===== src/rtl/shared_pkg.sv =====
// shared_pkg: common widths, requester-count default and arbiter FSM states
package shared_pkg;
  localparam int FIFO_WIDTH = 16;
  localparam int N_REQ_DEF = 4;
  typedef enum logic [1:0] {IDLE, ISSUE, RESP, STALL} arb_state_e;
endpackage


===== src/rtl/fifo_wr_arbiter_rr_pick.sv =====
// rr_pick: combinational round-robin winner search starting at ptr
//   req    in  N_REQ  request vector
//   ptr    in  IW     highest-priority index this round
//   valid  out 1      any request present
//   winner out IW     first requesting index at or after ptr (wrapping)
module rr_pick #(
  parameter int N_REQ = 4,
  parameter int IW = $clog2(N_REQ)
) (
  input  logic [N_REQ-1:0] req,
  input  logic [IW-1:0]    ptr,
  output logic             valid,
  output logic [IW-1:0]    winner
);
  assign valid = |req;
  // Scan offsets from farthest to nearest so the closest requester to ptr wins.
  always_comb begin
    winner = '0;
    for (int i = N_REQ - 1; i >= 0; i--)
      if (req[(int'(ptr) + i) % N_REQ]) winner = IW'((int'(ptr) + i) % N_REQ);
  end
endmodule


===== src/rtl/fifo_wr_arbiter.sv =====
// fifo_wr_arbiter: round-robin arbiter feeding N_REQ write requesters into one FIFO
//   clk, rst_n          clock, asynchronous active-low reset
//   req, req_data       per-requester request and flat N_REQ x DATA_W words
//   gnt                 one-hot acceptance pulse, in RESP on write ack
//   fifo_wr_en, fifo_data_in, fifo_full, fifo_wr_ack  FIFO write port
//   busy                FSM not in IDLE
//   ARB_STATS_EN adds acc_cnt (N_REQ x 16 grants) and retry_cnt (16, overflow retries)
module fifo_wr_arbiter
  import shared_pkg::*;
#(
  parameter int N_REQ = N_REQ_DEF,
  parameter int DATA_W = FIFO_WIDTH
) (
  input  logic                    clk,
  input  logic                    rst_n,
  input  logic [N_REQ-1:0]        req,
  input  logic [N_REQ*DATA_W-1:0] req_data,
  output logic [N_REQ-1:0]        gnt,
  output logic                    fifo_wr_en,
  output logic [DATA_W-1:0]       fifo_data_in,
  input  logic                    fifo_full,
  input  logic                    fifo_wr_ack,
  output logic                    busy
`ifdef ARB_STATS_EN
  ,
  output logic [N_REQ*16-1:0]     acc_cnt,
  output logic [15:0]             retry_cnt
`endif
);
  localparam int IW = $clog2(N_REQ);
  arb_state_e state, state_nx;
  logic [IW-1:0] ptr, win, pick;
  logic pick_v, arb, acked;
  logic [DATA_W-1:0] word;
  rr_pick #(.N_REQ(N_REQ), .IW(IW)) u_pick (
    .req(req),
    .ptr(ptr),
    .valid(pick_v),
    .winner(pick)
  );
  assign arb = state == IDLE && pick_v && !fifo_full;
  assign acked = state == RESP && fifo_wr_ack;
  always_ff @(posedge clk or negedge rst_n)
    if (!rst_n) state <= IDLE;
    else state <= state_nx;
  always_comb begin
    state_nx = state;
    case (state)
      IDLE:    state_nx = arb ? ISSUE : IDLE;
      ISSUE:   state_nx = RESP;
      RESP:    state_nx = fifo_wr_ack ? IDLE : STALL;
      default: state_nx = fifo_full ? STALL : ISSUE;
    endcase
  end
  // Winner and word are latched at arbitration so a dropped req cannot cancel the write.
  always_ff @(posedge clk or negedge rst_n)
    if (!rst_n) begin
      ptr <= '0;
      win <= '0;
      word <= '0;
    end else begin
      if (arb) begin
        win <= pick;
        word <= req_data[pick*DATA_W +: DATA_W];
      end
      if (acked) ptr <= (win == IW'(N_REQ - 1)) ? '0 : win + 1'b1;
    end
  always_comb begin
    busy = state != IDLE;
    fifo_wr_en = state == ISSUE;
    fifo_data_in = fifo_wr_en ? word : '0;
    gnt = acked ? N_REQ'(1) << win : '0;
  end
`ifdef ARB_STATS_EN
  always_ff @(posedge clk or negedge rst_n)
    if (!rst_n) begin
      acc_cnt <= '0;
      retry_cnt <= '0;
    end else begin
      if (acked && acc_cnt[win*16 +: 16] != 16'hFFFF) acc_cnt[win*16 +: 16] <= acc_cnt[win*16 +: 16] + 16'd1;
      if (state == RESP && !fifo_wr_ack && retry_cnt != 16'hFFFF) retry_cnt <= retry_cnt + 16'd1;
    end
`endif
endmodule


===== config.mk =====
export PLATFORM = asap7
export DESIGN_NAME = fifo_wr_arbiter
export DESIGN_NICKNAME = d
export VERILOG_FILES = /design/src/rtl/shared_pkg.sv /design/src/rtl/fifo_wr_arbiter_rr_pick.sv /design/src/rtl/fifo_wr_arbiter.sv
export SDC_FILE = /design/constraint.sdc
export NUM_CORES = 1
export LEC_CHECK = 0
export ABC_AREA = 1
export BUFFER_PORTS_ARGS = -buffer_cell BUFx2_ASAP7_75t_R
export CAP_MARGIN = 20
export CORE_MARGIN = 1
export CORE_UTILIZATION = 56
export CORNER = BC
export CTS_CLUSTER_SIZE = 14
export DETAILED_ROUTE_END_ITERATION = 12
export PLACE_DENSITY = 0.95
export RECOVER_POWER = 25
export SLEW_MARGIN = 30
export SYNTH_ARGS = -nofsm -noshare
export SYNTH_HDL_FRONTEND = slang
export SYNTH_SLANG_ARGS = --single-unit
export TNS_END_PERCENT = 20

===== constraint.sdc =====
# times in ps, capacitances in fF
create_clock -name clk -period 360 [get_ports clk]
set_clock_uncertainty 10 [all_clocks]
set_input_delay 36 -clock clk [delete_from_list [all_inputs] [get_ports clk]]
set_output_delay 36 -clock clk [all_outputs]
set_load 3 [all_outputs]

==> results of run 1 <==
-- metal layers --
layer | part of all wire (%) | routed length [um]
M2 | 30 | 229
M3 | 51 | 387
M4 | 10 | 76
M5 | 8.9 | 68
M6 | 0 | 0
M7 | 0 | 0
-- worst min path at each step --
| stage | from | endpoint | slack, ps | depth (start not counted) |
|---|---|---|---|---|
| 6_report | req_data[17] | word[1] | -0.2 | 3 |
| 5_1_grt | req_data[29] | word[13] | 0.4 | 3 |
| 4_1_cts | req_data[27] | word[11] | 0.4 | 3 |
| 3_5_place_dp | win[1] | win[1] | 34 | 1 |
| 3_3_place_gp | win[1] | win[1] | 33 | 1 |
| 2_1_floorplan | rst_n | ptr[0] | 9 | 0 |
-- flip-flops by register name, summed over array words and instances (netlist names) --
| register | flops |
|---|---|
| word | 16 |
| ptr | 2 |
| state | 2 |
| win | 2 |
-- tightest hold or removal path, delay by kind of cell --
kind / cells / cell delay (ps)
buffers and inverters: 1 / 11
and+or+nand+nor: 1 / 8
AOI/OAI and AO/OA: 1 / 6
-- timing repair --
action                                 in CTS  in global routing
hold buffers                                1                  2
setup buffers                               0                  0
endpoints found under the hold margin      22                  2
-- synthesized netlist by cell type, types with 4 or more instances --
master / instances
INVx1_ASAP7_75t_R: 66
AOI21x1_ASAP7_75t_R: 53
NOR2x1_ASAP7_75t_R: 35
AND3x1_ASAP7_75t_R: 31
OAI21x1_ASAP7_75t_R: 30
DFFASRHQNx1_ASAP7_75t_R: 22
NAND2x1_ASAP7_75t_R: 22
NAND2x2_ASAP7_75t_R: 8
OR2x2_ASAP7_75t_R: 7
BUFx2_ASAP7_75t_R: 6
BUFx3_ASAP7_75t_R: 6
AND2x2_ASAP7_75t_R: 4
AO21x1_ASAP7_75t_R: 4
-- stage by stage --
step	hold slack [ps]	std cells	utilization, %	worst slack, ps	power (mW)
finish	-0.174	477	73.1	62.2	1.11
global route	0.433	477	73.1	55.0	1.15
CTS	0.387	475	72.9	66.7	1.11
detailed placement	33.5	470	72.1	71.2	1.06
global placement	32.8	470	72.1	77.9	1.04
floorplan	9.10	330	-	118	0.986
-- cells by family (layout without fill, tap and decap cells) --
logic type,after synthesis,after routing,share of synthesized area [%]
buf+inv,84,175,13.9
compound gates,89,89,30.1
flops,22,22,24.4
simple gates,111,111,30.5
xor+xnor,2,2,0.939
other cells,1,22,0.128
-- cell type report --
| type | instances | area (um^2) |
|---|---|---|
| multi-input combinational | 202 | 21.0 |
| fill | 335 | 15.8 |
| sequential | 22 | 8.34 |
| timing repair buffer | 102 | 7.52 |
| inverter | 69 | 3.11 |
| tap | 56 | 1.63 |
| tie | 22 | 0.962 |
| clock buffer | 4 | 0.394 |
-- power by group --
part	switching [mW]	leakage [nW]	total (mW)	internal, mW
logic	0.563	18.9	0.860	0.297
registers	0.0339	2.59	0.197	0.163
clock network	0.0299	0.283	0.0538	0.0239
==> results.md, run 1 <==
- The category of the most critical setup path is reg2reg.
- The flow ran to the end, but the final reports show violations.
- The height of the chip is 9.81 um.
- In this run the number of cells on the critical path is 13.
- Along the worst path, the maximum fanout reaches 22.
- At the pin with the least slew margin, the transition time is 96.6 ps.
- The count of warnings emitted by yosys is 1.
- Sorting the synthesized cells by area gives the leading types as DFFASRHQNx1_ASAP7_75t_R, AOI21x1_ASAP7_75t_R, OAI21x1_ASAP7_75t_R.
- The maximum number of pins on one net before global-route repair is 24.
- Clock tree synthesis selected as its root buffer the cell BUFx2_ASAP7_75t_R.
- Leaving out fill and tap cells, the most frequent cells in the layout are BUFx2_ASAP7_75t_R, INVx1_ASAP7_75t_R, AOI21x1_ASAP7_75t_R.
- The final weighted congestion in routability-driven placement is 0.575.
- The clock period could shrink to 298 ps.
- The first routing iteration left 21 violations.
- The number of remaining DRC errors is 0.
- The final total negative setup slack is 0 ps.
- Based on the critical path, the design can be clocked at up to 3360 MHz.
- The start point of the critical path is ptr[0].
- The boundary pin count is 94.
- The clock sink count is 22.
- The worst hold margin is -0.174 ps.
- For the worst-skew pair, the clock arrives at the later sink with an insertion delay of 36 ps.
- The number of nets in the final layout is 494.
- The number of cells traversed by the worst register-to-register path is 13.
- STA puts the critical path data arrival time at 311 ps.
- The worst path buffer plus inverter count is 3.
- The synthesized design spends more area on one cell type than any other, namely DFFASRHQNx1_ASAP7_75t_R.
- The global-route wire length before repair is 1260 um.
- The share of synthesized flip-flops with an asynchronous set or reset is 100%.
- The library cell used most frequently in the layout, excluding fill and tap cells, is BUFx2_ASAP7_75t_R.
- The clock tree from TritonCTS is built.
- For this run, global-route usage on M2 was measured as 18.9%.
- VDD sags by at most 0.00690 V.
- The clock passes through at most 2 buffers.
- The post-cts repair resize count is 0.
- On the critical path, the stage with the largest delay is an instance of DFFASRHQNx1_ASAP7_75t_R.
- STA classifies the critical path endpoint as a flop.
- Counting flops and latches in the post-synthesis netlist gives 22.
- Max-cap violations in this run came to 0.
- The die area is 96.2 um^2.
- From synthesis to final layout, the design area changed by 25.9%.
- Dividing the detail-routed wire length by the instance count gives 1.60 um.
- The static power due to leakage is 21.8 nW.
- The number of rows in the core area is 28.
- The die is 9.81 um wide.
- The path category of the worst min-delay check is in2reg.
- Setup violations remaining at the end of the flow were counted as 0.
- Global routing consumed, over all layers together, 9.95% of the routing resources.
- The family with the most delay on the worst path is simple AND/OR/NAND/NOR gates.
- In the global route stage, M3 resource usage came out at 21.2%.
- The top cell type's share of synthesized area is 24.4%.
- The most used cell along the critical path is NAND2x2_ASAP7_75t_R.
- The pre-antenna-repair detailed-routing pass consisted of 4 iterations.
- The M4 usage in global routing is 2.93%.
- The final antenna-violating net count is 0.
- The count of buffers from port buffering is 93.
- The worst register-to-register path has a setup slack of 62 ps.
- The count of endpoints failing hold in the final timing report is 1.
- The termination of the worst setup path is word[15].
- In this run the critical register-to-register path is captured at word[15].
- The total placed instance area is 42.4 um^2.
- The normalized max-slew margin is 69.8%.
- The CTS clock-pin slew for the worst setup and hold paths is 30 ps.
- In this run the critical register-to-register path is launched from ptr[0].
- The max-slew violation total from the final report is 0.
- A synthesized cell averages 0.111 um^2.
- The repair_antennas step left the layout with diodes totalling 0.
- Power spread over the standard cell area amounts to 25800 mW/mm^2.
- For this run, the slowest stage of the critical path takes 43 ps.
- The checks that failed: hold timing.
- Of the cells placed in the final design, the portion with a size suffix greater than 1 is 31.1%.
- The endpoint required time on the critical path is 373 ps.
- The TritonCTS buffer count is 3.
- The starting density of the core is 58.1%.
- The maximum level of the CTS H-tree is 1.
- The routed layout has 2898 vias.
- The signal on the critical path passes through BUFx3, INVx3, NAND2x1, NAND2x2, NOR2x1, NOR2x1, AOI21x1, NAND2x2, NAND2x2, BUFx3, OR2x2, AOI21x1, OAI21x1.
- Of the available clock period, the critical path in the final layout requires 82.7%.
- The placeable core region is 58.8 um^2.
- Of the synthesized area, sequential elements account for 24.4%.
- The top flip-flop cell by instance count after synthesis is DFFASRHQNx1_ASAP7_75t_R.
- STA classifies the critical path startpoint as a flop.
- The half-perimeter wire length after placement is 634 um.
- Global routing finished with a remaining overflow of 0.
- The final standard cell area without fillers is 43.0 um^2.
- The routed design has 762 um of wire.
- The count of different cell masters after synthesis is 26.
- The gate count after technology mapping is 309.
- The via count of the first global-routing pass is 2963.
- The average via count per standard cell is 6.08.
- Setup repair after global routing left no endpoint under its margin.
- The highest-utilization routing layer at the global route stage is M3.
- The mapped cell area is 34.1 um^2.
Power figures use the tool's default switching activity.
==> run 2: changes to the inputs <==
Settings changed: ABC_AREA 1 to 0, CORE_UTILIZATION 56 to 48, PLACE_DENSITY 0.95 to 0.92.
Clock period 360 ps to 295 ps, I/O delays scaled along.
==> run 2 against run 1 <==
  * The run now ends clean
  * Die area shrank 11%
  * Total power shrank 35%
  * Cell count shrank 22%
  * Clock power rose by 20%
  * First-iteration DRC count up 140%
  * Worst setup slack got worse by 26 ps
  * Largest cell class unchanged
  * Largest power group unchanged
==> results.md, run 2 <==
- The power per cell area is 21400 mW/mm^2.
- Setup repair after global routing left no endpoint under its margin.
- The synthesized netlist occupies a cell area of 25.3 um^2.
- For this run, asynchronously set or reset flops after synthesis account for 100%.
- For this run, the number of Yosys warnings is 1.
- The clock tree from TritonCTS is built.
- Dividing the synthesized area by the synthesized cell count gives 0.120 um^2.
- The top cell types in the final layout, fill and taps aside, are BUFx2_ASAP7_75t_R, AND2x2_ASAP7_75t_R, INVx1_ASAP7_75t_R.
- The average via count per standard cell is 6.26.
- STA classifies the critical path endpoint as a primary output.
- The register with the highest flop count is word.
- Data arrives at the worst endpoint at 220 ps.
- After the last flow step, the layout net total stands at 392.
- The via count of the first global-routing pass is 2253.
- The die area is 85.8 um^2.
- The clock period minus final worst setup slack is 259 ps.
- The gate count after technology mapping is 211.
- The dominant cell type by area after synthesis is DFFASRHQNx1_ASAP7_75t_R.
- The top flip-flop cell by instance count after synthesis is DFFASRHQNx1_ASAP7_75t_R.
- The element type at the critical path start is a flop.
- After global routing the overflow that remains totals 0.
- The most common cell after layout, fill and taps aside is BUFx2_ASAP7_75t_R.
- The flip-flop count of the largest register, all copies and words added is 16.
- The total global routing track utilization is 8.86%.
- By count the netlist is led by AND2x2_ASAP7_75t_R, INVx1_ASAP7_75t_R, DFFASRHQNx1_ASAP7_75t_R.
- The count of endpoints failing hold in the final timing report is 0.
- The clock sink count is 22.
- The maximum level of the CTS H-tree is 1.
- Dividing the detail-routed wire length by the instance count gives 1.64 um.
- Clock latency on the worst-skew pair, taken at its later pin, is 35 ps.
- Cells with a size suffix above 1 make up 53.9% of the layout.
- The run finished with clean final reports.
- In the post-synthesis netlist, the biggest area contributors are DFFASRHQNx1_ASAP7_75t_R, AND2x2_ASAP7_75t_R, AO221x1_ASAP7_75t_R.
- The total placed instance area is 33.6 um^2.
- The detailed-routing iteration count for the pre-antenna-repair pass is 4.
- The total of endpoints with negative setup slack in the final report is 0.
- For the pin with the worst max-slew slack, the measured transition is 99.8 ps.
- The static power due to leakage is 18.8 nW.
- After legalization and detailed placement, the total HPWL measured 493 um.
- The die is 9.26 um wide.
- Static timing analysis puts the maximum clock frequency at 3860 MHz.
- The number of rows in the core area is 26.
- The filler cells instantiated in the layout total 308.
- Summed over all failing endpoints, the final setup total negative slack is 0 ps.
- The placeable core region is 50.8 um^2.
- The boundary pin count is 94.
- The count of different cell masters after synthesis is 24.
- The finished cells cover 34.0 um^2.
- In this run the vertical extent of the chip is 9.26 um.
- The top cell type by area accounts for 32.9% of the synthesized area.
- The part of the Yosys area used for sequential elements is 32.9%.
- Of the available clock period, the critical path in the final layout requires 87.8%.
- The endpoint required time on the critical path is 256 ps.
- The highest ir drop seen on vdd is 0.00478 V.
- After clock tree synthesis, the clock-pin slew on the worst setup and hold paths is 29 ps.
- The DRC marker count from the first detailed-route iteration is 51.
- The count of buffers from port buffering is 93.
- The post-synthesis register bit count is 22.
- The count of max-cap constraint violations is 0.
- The final antenna-violating net count is 0.
- The critical path is of the reg2out type.
- The total via count in the routed design is 2323.
- The root buffer cell chosen for the clock tree is BUFx2_ASAP7_75t_R.
- No sink is reached through more buffers than the 2 on the longest clock path.
- The post-cts repair resize count is 0.
- The path category of the worst min-delay check is in2async.
- The starting density of the core is 49.9%.
- Counting the buffers created by CTS gives 3.
- At the end of routability-driven placement, the weighted congestion stood at 0.513.
- The total inserted antenna cells is 0.
- For this run, design rule violations remaining after detail routing come to 0.
- The normalized max-slew margin is 68.8%.
- The peak fanout along the critical path is 17.
- The max-slew violation total from the final report is 0.
- AND2x2_ASAP7_75t_R is the most common cell in the netlist.
- The total length of routed wires is 608 um.
- The first global-routing pass estimated 986 um of wire.
- From synthesis to final layout, the design area changed by 34.4%.
- Entering global routing, the biggest net connects 34 pins.
## run 2: layout make-up
cell class | count | area (um^2) | area share, %
Multi-Input combinational cell | 146 | 14.5 | 42.5
Sequential cell | 22 | 8.34 | 24.5
Timing Repair Buffer | 97 | 7.12 | 20.9
Tap cell | 52 | 1.52 | 4.46
Inverter | 28 | 1.22 | 3.60
Tie cell | 22 | 0.962 | 2.83
Clock buffer | 4 | 0.394 | 1.16
## run 2: kinds of logic after synthesis
family / synth area share, %
buffers and inverters: 9.73
XOR/XNOR: 0.633
flip-flops: 32.9
other: 0.173
AND/OR/NAND/NOR: 29.0
AO/OA/AOI/OAI: 27.6
## run 2: through the flow
stage | utilization, % | std cells | worst slack (ps) | total power, mW | hold WS, ps
finish | 67.0 | 371 | 36.0 | 0.727 | 0.656
global route | 67.0 | 371 | 26.6 | 0.756 | 0.270
CTS | 67.0 | 371 | 35.3 | 0.729 | 1.36
detailed placement | 66.1 | 366 | 69.2 | 0.667 | 31.5
global placement | 66.1 | 366 | 72.2 | 0.660 | 31.1
floorplan | - | 232 | 97.7 | 0.605 | 2.60
## run 2: power by group
part	switching (mW)	internal, mW	total [mW]	leakage [nW]
clock network	0.0357	0.0292	0.0648	0.283
logic	0.220	0.221	0.441	16.0
registers	0.0389	0.182	0.221	2.50
## run 2: repair_timing
| item | in CTS | in global routing |
|---|---|---|
| setup buffers | 0 | 0 |
| hold endpoints to repair | 22 | 0 |
| hold buffers | 1 | 0 |
## run 2: path summary, 6_finish.rpt
check                       startpoint        to  slack (ps)  cells past startpoint
hold reg to reg                 ptr[0]    ptr[0]          39                      1
min in group clk           fifo_wr_ack  state[0]           2                      3
hold / removal                   rst_n   word[2]         0.7                      2
setup reg to reg                ptr[1]   word[9]          63                      6
max in group asynchronous        rst_n    ptr[1]         256                      2
setup / recovery              state[1]    gnt[2]          36                      6
## run 2: critical path: stages (launching register included)
cell                     delay (ps)
DFFASRHQNx1_ASAP7_75t_R          66
BUFx3_ASAP7_75t_R                33
INVx1_ASAP7_75t_R                 9
AND3x1_ASAP7_75t_R               32
NAND2x1_ASAP7_75t_R              16
NOR2x1_ASAP7_75t_R                9
BUFx2_ASAP7_75t_R                17
## run 2: routing by layer
layer  GRT usage (%)  up-vias  wire (um)
M1                 -      913          -
M2              16.9     1151        184
M3              16.5      195        272
M4              2.97       62         71
M5              7.59        2         80
M6                 0        0          0
M7                 0        -          0
